===== config.mk =====
export PLATFORM = asap7
export DESIGN_NAME = obi2ahb_dual_bridge
export DESIGN_NICKNAME = d
export VERILOG_FILES = /design/src/rtl/obi2ahb_pkg.sv /design/src/rtl/obi2ahb_be2size.sv /design/src/rtl/obi2ahb_dual_bridge.sv
export SDC_FILE = /design/constraint.sdc
export NUM_CORES = 1
export LEC_CHECK = 0
export ABC_AREA = 1
export BUFFER_PORTS_ARGS = -buffer_cell BUFx4_ASAP7_75t_R
export CAP_MARGIN = 10
export CORE_ASPECT_RATIO = 2
export CORE_MARGIN = 1.2
export CORE_UTILIZATION = 50
export CORNER = WC
export CTS_CLUSTER_DIAMETER = 30
export DETAILED_ROUTE_END_ITERATION = 12
export PLACE_DENSITY = 0.84
export SYNTH_ARGS = -nofsm -noshare
export SYNTH_HDL_FRONTEND = slang
export SYNTH_SLANG_ARGS = --single-unit

===== constraint.sdc =====
# times in ps, capacitances in fF
create_clock -name hclk_i -period 920 [get_ports hclk_i]
set_input_delay 92 -clock hclk_i [delete_from_list [all_inputs] [get_ports hclk_i]]
set_output_delay 92 -clock hclk_i [all_outputs]
set_load 3 [all_outputs]

===== src/rtl/obi2ahb_pkg.sv =====
// Shared AHB-Lite encodings, bridge FSM states, port identifiers and the
// address-phase control payload for the dual OBI to AHB-Lite bridge.
package obi2ahb_pkg;

   localparam int unsigned DATA_W = 32;

   localparam logic [1:0] HTRANS_IDLE   = 2'b00;
   localparam logic [1:0] HTRANS_NONSEQ = 2'b10;

   localparam logic [2:0] HSIZE_BYTE = 3'b000;
   localparam logic [2:0] HSIZE_HALF = 3'b001;
   localparam logic [2:0] HSIZE_WORD = 3'b010;

   localparam logic [2:0] HBURST_SINGLE = 3'b000;

   typedef enum logic [1:0] {
      ST_IDLE,
      ST_DATA,
      ST_ERR2,
      ST_LERR
   } state_e;

   typedef enum logic {
      PORT_INSTR = 1'b0,
      PORT_DATA  = 1'b1
   } port_e;

   // Address-phase control held between transfers
   typedef struct packed {
      logic       hwrite;
      logic [2:0] hsize;
      logic [3:0] hprot;
   } ahb_ctrl_t;

endpackage


===== src/rtl/obi2ahb_be2size.sv =====
// OBI byte-enable to AHB hsize mapping (pure combinational).
// Ports: be (byte enables), hsize_c (AHB transfer size), legal_c (pattern
// is a naturally aligned byte, halfword or word).
module obi2ahb_be2size
   import obi2ahb_pkg::*;
(
   input  logic [3:0] be,
   output logic [2:0] hsize_c,
   output logic       legal_c
);

   always_comb begin
      hsize_c = HSIZE_BYTE;
      legal_c = 1'b1;
      unique case (be)
         4'b1111:                            hsize_c = HSIZE_WORD;
         4'b0011, 4'b1100:                   hsize_c = HSIZE_HALF;
         4'b0001, 4'b0010, 4'b0100, 4'b1000: hsize_c = HSIZE_BYTE;
         default:                            legal_c = 1'b0;
      endcase
   end

endmodule


===== src/rtl/obi2ahb_dual_bridge.sv =====
// Dual OBI (instruction + data) to single AHB-Lite master bridge.
// One AHB data phase outstanding at most; grants and the address phase are
// combinational in the accept window, responses are returned combinationally
// in the completing data-phase cycle.
// Ports: hclk_i/hresetn_i clock and async active-low reset; h* AHB-Lite
// master; i_* instruction OBI (read only); d_* data OBI; priv_mode_i drives
// hprot_o[1].
// Build option: OBI2AHB_RR_ARB_EN selects round-robin arbitration; without
// it the data port wins on contention.
module obi2ahb_dual_bridge
   import obi2ahb_pkg::*;
#(
   parameter int unsigned ADDR_W      = 32,
   parameter logic [1:0]  HPROT_CACHE = 2'b00
)
(
   input  logic              hclk_i,
   input  logic              hresetn_i,
   // AHB-Lite master
   output logic [ADDR_W-1:0] haddr_o,
   output logic [1:0]        htrans_o,
   output logic              hwrite_o,
   output logic [2:0]        hsize_o,
   output logic [2:0]        hburst_o,
   output logic [3:0]        hprot_o,
   output logic              hmastlock_o,
   output logic [31:0]       hwdata_o,
   input  logic [31:0]       hrdata_i,
   input  logic              hready_i,
   input  logic              hresp_i,
   // OBI instruction port
   input  logic              i_req_i,
   output logic              i_gnt_o,
   input  logic [ADDR_W-1:0] i_addr_i,
   output logic              i_rvalid_o,
   output logic [31:0]       i_rdata_o,
   output logic              i_err_o,
   // OBI data port
   input  logic              d_req_i,
   output logic              d_gnt_o,
   input  logic [ADDR_W-1:0] d_addr_i,
   input  logic              d_we_i,
   input  logic [3:0]        d_be_i,
   input  logic [31:0]       d_wdata_i,
   output logic              d_rvalid_o,
   output logic [31:0]       d_rdata_o,
   output logic              d_err_o,
   // privilege
   input  logic              priv_mode_i
);

   localparam ahb_ctrl_t CTRL_RST = '{hwrite: 1'b0, hsize: HSIZE_BYTE,
                                      hprot: {HPROT_CACHE, 2'b11}};

   state_e               state_q, state_d;
   port_e                owner_q, owner_d;
   ahb_ctrl_t            ctrl_q, ctrl_d;
   logic [ADDR_W-1:0]    haddr_q, haddr_d;
   logic [DATA_W-1:0]    hwdata_q, hwdata_d;

   logic [2:0]           d_size_c;
   logic                 d_legal_c;
   logic                 accept_c;
   logic                 data_wins_c;
   logic                 i_gnt_c, d_gnt_c;
   logic [1:0]           htrans_c;
   logic                 rsp_valid_c, rsp_err_c;
   logic [DATA_W-1:0]    rsp_data_c;

   obi2ahb_be2size u_be2size (
      .be      (d_be_i),
      .hsize_c (d_size_c),
      .legal_c (d_legal_c)
   );

   // New grants only when idle or when the current data phase completes OK
   assign accept_c = (state_q == ST_IDLE) ||
                     ((state_q == ST_DATA) && hready_i && !hresp_i);

`ifdef OBI2AHB_RR_ARB_EN
   // rr_q names the port that wins the next contention
   port_e rr_q, rr_d;
   assign data_wins_c = (rr_q == PORT_DATA);
`else
   assign data_wins_c = 1'b1;
`endif

   // State and held address-phase registers
   always_ff @(posedge hclk_i or negedge hresetn_i) begin
      if (!hresetn_i) begin
         state_q  <= ST_IDLE;
         owner_q  <= PORT_DATA;
         ctrl_q   <= CTRL_RST;
         haddr_q  <= '0;
         hwdata_q <= '0;
`ifdef OBI2AHB_RR_ARB_EN
         rr_q     <= PORT_DATA;
`endif
      end else begin
         state_q  <= state_d;
         owner_q  <= owner_d;
         ctrl_q   <= ctrl_d;
         haddr_q  <= haddr_d;
         hwdata_q <= hwdata_d;
`ifdef OBI2AHB_RR_ARB_EN
         rr_q     <= rr_d;
`endif
      end
   end

   // Next state, response and grant/address-phase logic
   always_comb begin
      state_d     = state_q;
      owner_d     = owner_q;
      ctrl_d      = ctrl_q;
      haddr_d     = haddr_q;
      hwdata_d    = hwdata_q;
`ifdef OBI2AHB_RR_ARB_EN
      rr_d        = rr_q;
`endif
      i_gnt_c     = 1'b0;
      d_gnt_c     = 1'b0;
      htrans_c    = HTRANS_IDLE;
      rsp_valid_c = 1'b0;
      rsp_err_c   = 1'b0;
      rsp_data_c  = '0;

      unique case (state_q)
         ST_IDLE: ;
         ST_DATA: begin
            if (hready_i && !hresp_i) begin
               rsp_valid_c = 1'b1;
               rsp_data_c  = ctrl_q.hwrite ? '0 : hrdata_i;
               state_d     = ST_IDLE;
            end else if (hready_i && hresp_i) begin
               // error seen only in its final cycle: still report it
               rsp_valid_c = 1'b1;
               rsp_err_c   = 1'b1;
               state_d     = ST_IDLE;
            end else if (hresp_i) begin
               state_d = ST_ERR2;
            end
         end
         ST_ERR2: begin
            if (hready_i) begin
               rsp_valid_c = 1'b1;
               rsp_err_c   = 1'b1;
               state_d     = ST_IDLE;
            end
         end
         ST_LERR: begin
            rsp_valid_c = 1'b1;
            rsp_err_c   = 1'b1;
            state_d     = ST_IDLE;
         end
         default: state_d = ST_IDLE;
      endcase

      if (accept_c && d_req_i && (data_wins_c || !i_req_i)) begin
         d_gnt_c = 1'b1;
         owner_d = PORT_DATA;
`ifdef OBI2AHB_RR_ARB_EN
         rr_d    = PORT_INSTR;
`endif
         if (d_legal_c) begin
            htrans_c = HTRANS_NONSEQ;
            haddr_d  = d_addr_i;
            ctrl_d   = '{hwrite: d_we_i, hsize: d_size_c,
                         hprot: {HPROT_CACHE, priv_mode_i, 1'b1}};
            if (d_we_i) hwdata_d = d_wdata_i;
            state_d  = ST_DATA;
         end else begin
            // illegal byte enables: accepted but never reach the bus
            state_d = ST_LERR;
         end
      end else if (accept_c && i_req_i) begin
         i_gnt_c  = 1'b1;
         owner_d  = PORT_INSTR;
`ifdef OBI2AHB_RR_ARB_EN
         rr_d     = PORT_DATA;
`endif
         htrans_c = HTRANS_NONSEQ;
         haddr_d  = i_addr_i & ~ADDR_W'(3);
         ctrl_d   = '{hwrite: 1'b0, hsize: HSIZE_WORD,
                      hprot: {HPROT_CACHE, priv_mode_i, 1'b0}};
         state_d  = ST_DATA;
      end
   end

   // AHB outputs: live address phase on a grant, held values otherwise
   assign htrans_o    = htrans_c;
   assign haddr_o     = haddr_d;
   assign hwrite_o    = ctrl_d.hwrite;
   assign hsize_o     = ctrl_d.hsize;
   assign hprot_o     = ctrl_d.hprot;
   assign hburst_o    = HBURST_SINGLE;
   assign hmastlock_o = 1'b0;
   assign hwdata_o    = hwdata_q;

   // OBI outputs: the response is steered to the port owning the data phase
   assign i_gnt_o    = i_gnt_c;
   assign d_gnt_o    = d_gnt_c;
   assign i_rvalid_o = rsp_valid_c && (owner_q == PORT_INSTR);
   assign i_err_o    = rsp_err_c   && (owner_q == PORT_INSTR);
   assign i_rdata_o  = (owner_q == PORT_INSTR) ? rsp_data_c : '0;
   assign d_rvalid_o = rsp_valid_c && (owner_q == PORT_DATA);
   assign d_err_o    = rsp_err_c   && (owner_q == PORT_DATA);
   assign d_rdata_o  = (owner_q == PORT_DATA) ? rsp_data_c : '0;

endmodule


==> reports/results.ini, run 1 <==
[layout]
area_growth_pct = 45.4
final_common_cell = BUFx4
antennaDiodeCount = 0
final_cells = 1052
fill_cells = 800
drive_gt1_share_pct = 37.7
final_cell_mix = BUFx4 (289), NAND2x1 (130), DFFASRHQNx1 (75), TIEHIx1 (75), INVx1 (73)
fin_nets = 1061

[synthesis]
yosys.area.top_type_share_pct = 37.9
synth.yosys.seq_area_share_pct = 37.9
yosysUniqueCellTypes = 26
synth_area_leaders = DFFASRHQNx1 (38%), NAND2x1 (15%), OAI21x1 (11%)
netlist_area_sq_um = 75.0
yosys_warnings = 1
synth.avg_cell_area_sq_um = 0.125
synth_top_area_cell = DFFASRHQNx1
synthCells = 598
synth_seq_cells = 75

[clock_tree]
cts_tree = built
numCtsBuffers = 9
path_clk_slew_ps = 39
cts_hold_buf = 0
root_buffer = BUFx4
cts.sinks = 75
htree_levels = 3
post_cts_resized = 0
post-cts-setup-buffers = 0
clk_latency_ps = 92
cts_buffer_depth = 2

[critical_path]
crit_family = buffers and inverters
cp-end-kind = output pin
r2r-start = state_q[1]
crit_slowest_cell = BUFx5
worstPathArrival_ps = 660
cp-startpoint = state_q[1]
worstPathCellList = INVx1, NOR2x2, NAND2x1, BUFx5, OAI21x1, NAND2x1, BUFx4
worst-path-buf-inv = 3
crit_required_ps = 828
startpoint_type = flip-flop
critPathKind = flip-flop to output pin
cp_common_cell = NAND2x1
worst-path-max-fanout = 58
cp_slowest_stage_delay_ps = 117

[die]
dieArea_sq_um = 218
pin_count = 288
initial_core_util_pct = 51.3
num_rows = 63
coreArea_sq_um = 146
die_h_um = 19.7
die_w_um = 11.1

[routing]
dr_wl_m3_um = 1160
first_pass_iters = 4
dr_wl_m4_um = 240
drc = 0
wl_um = 2200
wl_m2_um = 645
drt_iter0_drc = 147
antenna_left = 0
drt-vias-per-instance = 6.37
vias = 6698
wl_per_cell_um = 2.09

[pwr]
power_density_mw_per_mm2 = 4670
p_leak_nw = 1320
ir_drop_v = 0.00216

[place]
dp.cells = 1036
hpwl_um = 1830
gp_congestion = 0.571
io_buffers = 280

[hold_path]
hold_class = input pin to asynchronous set/reset pin

[timing]
post-route-min-period_ps = 752
hold_viol = 0
slew-limit-headroom_pct = 18.4
fin_skew_ps = 5.15
drv_slew = 0
tightest_slew_ps = 261
fin_setup_tns_ps = 0
rsz0062_at_grt = false
finalCritPeriodShare_pct = 81.7
fmax_ghz = 1.33
setup_viol = 0

[global_route]
grt_pass1_vias = 6583
grt.overflow.total = 0
grt_max_degree = 68
grt_usage_pct = 12.1
grt_pass1_wl_um = 3400

[flow_run]
max-cap-violations = 0

[outcome]
outcome = complete, no violations

==> area by class of cell <==
type | count | area (sq um) | share of cell area [%]
Timing Repair Buffer | 292 | 29.6 | 27.1
Inverter | 75 | 3.31 | 3.04
Tap cell | 126 | 3.67 | 3.37
Multi-Input combinational cell | 388 | 38.7 | 35.5
Clock buffer | 12 | 1.53 | 1.40
Sequential cell | 75 | 28.4 | 26.1
Clock inverter | 4 | 0.350 | 0.321
Tie cell | 80 | 3.50 | 3.21
==> per-layer routing <==
layer	vias to the layer above	track usage (%)	part of all wire, %
M7	-	0	0
M6	0	0	0
M1	2577	-	-
M2	3530	21.1	29
M3	460	27.0	53
M4	131	5.63	11
M5	0	5.19	7.0
==> registers in the layout (all words and copies together), names as in the netlist <==
name / flops
owner_q: 1
ctrl_q: 8
haddr_q: 32
hwdata_o: 32
state_q: 2
==> cell usage after synthesis <==
cell and number:
AO21x1 35, TIELOx1 1, AND3x1 33, AOI211x1 1
NOR2x2 2, INVx2 1, BUFx3 3, OAI21x1 68
DFFASRHQNx1 75, OR4x1 1, TIEHIx1 1, OAI22x1 5
OA21x2 3, INVx1 74, NAND2x1 130, AOI21x1 2
AND2x4 1, NOR3x1 1, NAND2x2 2, OR3x1 1
AND2x2 30, BUFx6f 3, AND5x1 64, BUFx2 52
NOR2x1 8, OR2x2 1
==> worst reg2reg max path, stage by stage (launching register included) <==
cell and delay (ps):
DFFASRHQNx1 100, INVx1 65, NOR2x2 50, AND2x4 44, NAND2x2 39, NOR2x2 102
BUFx2 93, NAND2x1 37, OAI21x1 21
==> path summary, 6_finish.rpt <==
kind | end | slack, ps | cells after the start
hold / removal | haddr_q[11] | 22 | 1
min in group hclk_i | haddr_q[0] | 35 | 3
setup / recovery | haddr_o[8] | 168 | 7
setup reg to reg | hwdata_o[30] | 363 | 8
hold reg to reg | haddr_q[0] | 78 | 1
max in group asynchronous | hwdata_o[7] | 691 | 2
==> power by group <==
group	internal [mW]	switching (mW)
combinational	0.139	0.171
clock	0.0262	0.0279
sequential	0.124	0.0195
total	0.289	0.219
==> kinds of logic (layout without fill, tap and decap cells) <==
family          Yosys count  after routing  synth area share [%]
buf+inv                 133            383                  10.4
flops                    75             75                  37.9
other cells               2             80                 0.117
simple gates            274            274                  35.0
compound gates          114            114                  16.6
==> metrics by stage <==
| stage | cell area [sq um] | total power, mW | hold slack [ps] | util, % | setup slack [ps] |
|---|---|---|---|---|---|
| 5_1_grt | 109 | 0.527 | 21.0 | 74.6 | 139 |
| 2_1_floorplan | 78.4 | 0.350 | 49.2 | - | 422 |
| 6_report | 109 | 0.509 | 21.9 | 74.6 | 168 |
| 3_3_place_gp | 107 | 0.452 | 78.2 | 73.4 | 219 |
| 3_5_place_dp | 107 | 0.458 | 78.4 | 73.4 | 207 |
| 4_1_cts | 109 | 0.511 | 23.0 | 74.6 | 175 |
Note: power is estimated with default switching activity, not from simulation.
==> run 2, diff against run 1 <==
--- a/config.mk
+++ b/config.mk
@@ -10,11 +10,11 @@
 export CAP_MARGIN = 10
 export CORE_ASPECT_RATIO = 2
 export CORE_MARGIN = 1.2
-export CORE_UTILIZATION = 50
+export CORE_UTILIZATION = 49
 export CORNER = WC
 export CTS_CLUSTER_DIAMETER = 30
 export DETAILED_ROUTE_END_ITERATION = 12
-export PLACE_DENSITY = 0.84
+export PLACE_DENSITY = 0.83
 export SYNTH_ARGS = -nofsm -noshare
 export SYNTH_HDL_FRONTEND = slang
 export SYNTH_SLANG_ARGS = --single-unit
==> constraint.sdc (replaced) <==
# times in ps, capacitances in fF
create_clock -name hclk_i -period 730 [get_ports hclk_i]
set_input_delay 73 -clock hclk_i [delete_from_list [all_inputs] [get_ports hclk_i]]
set_output_delay 73 -clock hclk_i [all_outputs]
set_load 3 [all_outputs]
==> run 2 against run 1 <==
Worst setup slack worse by 110 ps. Sequential power up 26%. Non-clock buffer count up 1. Die area up 1.7%. Sequential share of layout area about the same. Flip-flop and latch count unchanged. Wire length down 1.1%. Total power up 25%. Largest cell class unchanged. Critical path depth up 1.
==> reports/results.ini, run 2 (synthesis results as in run 1) <==
[timing]
slew-limit-headroom_pct = 10.0  ; was 18.4%
fin_skew_ps = 6.81  ; was 5.15 ps
hold_viol = 0  ; unchanged
setup_viol = 0  ; unchanged
finalCritPeriodShare_pct = 91.7
fin_setup_tns_ps = 0  ; unchanged
rsz0062_at_grt = false  ; unchanged
fmax_ghz = 1.49
post-route-min-period_ps = 669
tightest_slew_ps = 288  ; was 261 ps
drv_slew = 0  ; unchanged

[pwr]
ir_drop_v = 0.00144  ; was 0.00216 V
power_density_mw_per_mm2 = 5850  ; was 4670 mW/mm^2
p_leak_nw = 1320  ; about the same

[global_route]
grt_usage_pct = 11.6  ; was 12.1%
grt.overflow.total = 0  ; unchanged
grt_pass1_vias = 6634  ; was 6583
grt_pass1_wl_um = 3290  ; was 3400 um
grt_max_degree = 67  ; was 68

[critical_path]
cp-end-kind = output pin  ; unchanged
cp_slowest_stage_delay_ps = 106  ; was 117 ps
crit_slowest_cell = DFFASRHQNx1  ; was BUFx5
r2r-start = state_q[0]  ; was state_q[1]
worstPathArrival_ps = 596  ; was 660 ps
cp-startpoint = state_q[0]  ; was state_q[1]
startpoint_type = flip-flop  ; unchanged
worstPathCellList = AOI21x1, NOR2x2, NAND2x1, BUFx4, AND2x2, OAI21x1, NAND2x1, BUFx4  ; was INVx1, NOR2x2, NAND2x1, BUFx5, OAI21x1, NAND2x1, BUFx4
worst-path-max-fanout = 27  ; was 58
crit_required_ps = 657  ; was 828 ps
critPathKind = flip-flop to output pin  ; unchanged

[layout]
final-seq-area_sq_um = 28.4  ; unchanged
antennaDiodeCount = 0  ; unchanged
multi_input_area_sq_um = 38.7  ; unchanged
final_common_cell = BUFx4  ; unchanged
fin_nets = 1062  ; was 1061
final_cell_mix = BUFx4 (290), NAND2x1 (130), DFFASRHQNx1 (75), TIEHIx1 (75), INVx1 (72)  ; was BUFx4 (289), NAND2x1 (130), DFFASRHQNx1 (75), TIEHIx1 (75), INVx1 (73)
fill_cells = 810  ; was 800
drive_gt1_share_pct = 37.9  ; was 37.7%
area_growth_pct = 45.4  ; about the same
postLayoutCellArea_sq_um = 109  ; about the same

[die]
dieArea_sq_um = 222  ; was 218 sq um
die_h_um = 19.9  ; was 19.7 um
pin_count = 288  ; unchanged
initial_core_util_pct = 49.9  ; was 51.3%
coreArea_sq_um = 150  ; was 146 sq um
num_rows = 64  ; was 63
die_w_um = 11.1  ; about the same

[place]
gp_congestion = 0.569  ; was 0.571
hpwl_um = 1780  ; was 1830 um
io_buffers = 280  ; unchanged
dpl_cell_area_sq_um = 107  ; about the same

[routing]
dr_wl_m4_um = 287  ; was 240 um
wl_m2_um = 623  ; was 645 um
drt-vias-per-instance = 6.36  ; was 6.37
highest_layer = M5  ; unchanged
drt_iter0_drc = 117  ; was 147
antenna_left = 0  ; unchanged
wl_um = 2170  ; was 2200 um
drc = 0  ; unchanged
wl_per_cell_um = 2.06  ; was 2.09 um
first_pass_iters = 4  ; unchanged
dr_wl_m3_um = 1060  ; was 1160 um
vias = 6714  ; was 6698

[hold_path]
hold_class = input pin to asynchronous set/reset pin  ; unchanged

[clock_tree]
post-cts-setup-buffers = 0  ; unchanged
numCtsBuffers = 9  ; unchanged
cts_buffer_depth = 2  ; unchanged
htree_levels = 3  ; unchanged
cts.sinks = 75  ; unchanged
cts_hold_buf = 0  ; unchanged
clk_latency_ps = 95  ; was 92 ps
root_buffer = BUFx4  ; unchanged
path_clk_slew_ps = 40  ; was 39 ps
cts_tree = built  ; unchanged

[flow_run]
max-cap-violations = 0  ; unchanged

[outcome]
outcome = complete, no violations  ; unchanged

==> run 2: layer usage <==
metal / GRT usage (%) / vias to the layer above
M5: 7.00 / 0
M2: 19.6 / 3500
M7: 0 / -
M3: 24.2 / 503
M1: - / 2579
M6: 0 / 0
M4: 6.30 / 132
==> run 2: what timing repair did <==
item	CTS	global route
setup endpoints to repair	0	9
endpoints found under the hold margin	0	0
gates resized for setup	0	2
==> run 2: worst max-delay path: cells and delay by family (launching register included) <==
| family | cells | cell delay (ps) |
|---|---|---|
| AO/OA/AOI/OAI | 2 | 64 |
| buffers and inverters | 2 | 137 |
| AND/OR/NAND/NOR | 4 | 192 |
| flip-flops | 1 | 106 |
==> run 2: final cells by class <==
cell class	count	area share [%]
well taps	128	3.42
inverters	75	3.06
clock inverters	6	0.535
repair buffers	293	27.2
flip-flops and latches	75	26.1
multi-input cells	388	35.5
clock buffers	10	1.03
tie cells	80	3.21
==> run 2: path summary, 6_finish.rpt <==
path                           endpoint  slack [ps]  cells past startpoint
setup / recovery            haddr_o[16]          61                      8
hold / removal              hwdata_o[5]          13                      1
setup reg to reg           hwdata_o[20]         215                      8
hold reg to reg              haddr_q[0]          79                      1
max in group asynchronous       owner_q         522                      2
min in group hclk_i          haddr_q[0]          14                      3
==> run 2: per-stage QoR <==
stage / instances / total power, mW / hold slack (ps) / setup slack (ps) / utilization, %
6_report: 1055 / 0.637 / 13.0 / 60.6 / 72.6
5_1_grt: 1055 / 0.660 / 8.50 / 29.5 / 72.6
4_1_cts: 1055 / 0.640 / 11.7 / 20.9 / 72.5
3_5_place_dp: 1039 / 0.577 / 79.1 / 134 / 71.4
3_3_place_gp: 1039 / 0.571 / 78.6 / 145 / 71.4
2_1_floorplan: 676 / 0.440 / 30.2 / 251 / -
==> run 2: report_power, final <==
| group | leakage (nW) | internal (mW) | switching (mW) |
|---|---|---|---|
| Combinational | 1110 | 0.176 | 0.216 |
| Sequential | 172 | 0.156 | 0.0250 |
| Clock | 29.0 | 0.0258 | 0.0375 |
==> run 3, diff against run 2 <==
--- a/config.mk
+++ b/config.mk
@@ -14,7 +14,8 @@
 export CORNER = WC
 export CTS_CLUSTER_DIAMETER = 30
 export DETAILED_ROUTE_END_ITERATION = 12
-export PLACE_DENSITY = 0.83
+export PLACE_DENSITY = 0.95
+export SLEW_MARGIN = 20
 export SYNTH_ARGS = -nofsm -noshare
 export SYNTH_HDL_FRONTEND = slang
 export SYNTH_SLANG_ARGS = --single-unit
==> run 3 against run 2 <==
Critical path depth fell by 1. Design area increased by 0.31%. Flip-flop and latch count stayed put.
==> reports/results.ini, run 3 (synthesis results as in run 1) <==
[routing]
drt-vias-per-instance = 6.34  ; was 6.36
wl_um = 2090  ; was 2170 um
first_pass_iters = 4  ; unchanged
dr_wl_m4_um = 231  ; was 287 um
drc = 0  ; unchanged
antenna_left = 0  ; unchanged
vias = 6702  ; was 6714
wl_m2_um = 612  ; was 623 um
wl_per_cell_um = 1.97  ; was 2.06 um
drt_iter0_drc = 181  ; was 117
dr_wl_m3_um = 1010  ; was 1060 um

[layout]
antennaDiodeCount = 0  ; unchanged
final_cell_mix = BUFx4 (289), NAND2x1 (130), DFFASRHQNx1 (75), TIEHIx1 (75), INVx1 (73)  ; was BUFx4 (290), NAND2x1 (130), DFFASRHQNx1 (75), TIEHIx1 (75), INVx1 (72)
fin_nets = 1065  ; was 1062
drive_gt1_share_pct = 37.9  ; about the same
area_growth_pct = 45.9  ; was 45.4%
final_common_cell = BUFx4  ; unchanged
postLayoutCellArea_sq_um = 109  ; about the same

[critical_path]
crit_family = buffers and inverters  ; was simple AND/OR/NAND/NOR gates
cp_slowest_stage_delay_ps = 97  ; was 106 ps
r2r-start = state_q[1]  ; was state_q[0]
worst-path-buf-inv = 3  ; was 2
worstPathCellList = INVx1, NOR2x2, NAND2x1, BUFx6f, OAI21x1, NAND2x1, BUFx4  ; was AOI21x1, NOR2x2, NAND2x1, BUFx4, AND2x2, OAI21x1, NAND2x1, BUFx4
cp_common_cell = NAND2x1
crit_slowest_cell = DFFASRHQNx1  ; unchanged
worstPathArrival_ps = 609  ; was 596 ps
cp-startpoint = state_q[1]  ; was state_q[0]
cp-end-kind = output pin  ; unchanged
crit_required_ps = 657  ; about the same
startpoint_type = flip-flop  ; unchanged
critPathKind = flip-flop to output pin  ; unchanged
worst-path-max-fanout = 61  ; was 27

[place]
io_buffers = 280  ; unchanged
dpl_cell_area_sq_um = 107  ; about the same
hpwl_um = 1650  ; was 1780 um
gp_congestion = 0.564  ; was 0.569

[outcome]
outcome = complete, no violations  ; unchanged

[clock_tree]
post-cts-setup-buffers = 0  ; unchanged
cts_buffer_depth = 2  ; unchanged
cts.sinks = 75  ; unchanged
root_buffer = BUFx4  ; unchanged
path_clk_slew_ps = 35  ; was 40 ps
htree_levels = 3  ; unchanged
post_cts_resized = 0  ; unchanged
clk_latency_ps = 92  ; was 95 ps
numCtsBuffers = 9  ; unchanged
cts_hold_buf = 0  ; unchanged
cts_tree = built  ; unchanged

[timing]
slew-limit-headroom_pct = 31.5  ; was 10.0%
rsz0062_at_grt = false  ; unchanged
fmax_ghz = 1.47  ; was 1.49 GHz
finalCritPeriodShare_pct = 93.4  ; was 91.7%
whs_ps = 8.66  ; was 13.0 ps
fin_skew_ps = 4.95  ; was 6.81 ps
setup_viol = 0  ; unchanged
hold_viol = 0  ; unchanged
tightest_slew_ps = 219  ; was 288 ps
fin_setup_tns_ps = 0  ; unchanged
drv_slew = 0  ; unchanged
post-route-min-period_ps = 682  ; was 669 ps

[pwr]
ir_drop_v = 0.00170  ; was 0.00144 V
p_leak_nw = 1320  ; about the same
power_density_mw_per_mm2 = 5850  ; about the same

[global_route]
grt_pass1_vias = 6382  ; was 6634
grt_max_degree = 66  ; was 67
grt_usage_pct = 11.2  ; was 11.6%
grt.overflow.total = 0  ; unchanged
grt_pass1_wl_um = 3170  ; was 3290 um

[die]
die_h_um = 19.9  ; unchanged
pin_count = 288  ; unchanged
num_rows = 64  ; unchanged
die_w_um = 11.1  ; unchanged
dieArea_sq_um = 222  ; unchanged
coreArea_sq_um = 150  ; unchanged
initial_core_util_pct = 49.9  ; unchanged

[flow_run]
max-cap-violations = 0  ; unchanged

[hold_path]
hold_class = input pin to asynchronous set/reset pin  ; unchanged

run 3: routing by layer:
| metal | vias to the layer above | global-route usage (%) |
|---|---|---|
| M1 | 2584 | - |
| M5 | 4 | 7.29 |
| M2 | 3470 | 21.0 |
| M3 | 477 | 22.7 |
| M6 | 2 | 0 |
| M7 | - | 0 |
| M4 | 165 | 4.26 |
run 3: layout make-up:
type	count	area (sq um)
fillers	750	40.9
tie cells	80	3.50
well taps	128	3.73
multi-input cells	388	38.7
clock inverters	4	0.394
inverters	75	3.31
flip-flops and latches	75	28.4
repair buffers	296	30.0
clock buffers	11	1.33
run 3: power breakdown:
| group | internal [mW] | total [mW] | switching [mW] |
|---|---|---|---|
| logic | 0.178 | 0.395 | 0.216 |
| registers | 0.156 | 0.180 | 0.0236 |
| clock network | 0.0290 | 0.0641 | 0.0351 |
run 3: final timing paths:
path / cells after the start / slack (ps) / endpoint
hold reg to reg: 1 / 79 / ctrl_q[4]
max in group asynchronous: 2 / 519 / hwdata_o[18]
setup / recovery: 7 / 48 / haddr_o[19]
setup reg to reg: 8 / 206 / hwdata_o[7]
min in group hclk_i: 3 / 15 / hwdata_o[12]
hold / removal: 1 / 9 / haddr_q[14]
run 3: metrics by stage:
step	utilization, %	std cells	total power [mW]	setup slack [ps]
after floorplan	-	676	0.440	251
after global placement	71.5	1040	0.572	166
after detailed placement	71.5	1040	0.576	164
after CTS	72.6	1055	0.640	58.4
after global routing	72.8	1057	0.664	26.0
final	72.8	1057	0.639	48.4
run 3: worst reg2reg max path: stages, from the launching register on:
cell and delay (ps):
DFFASRHQNx1 97, INVx1 64, NOR2x2 49, AND2x4 44, NAND2x2 39, NOR2x2 59, BUFx3 88, NAND2x1 53
OAI21x1 23
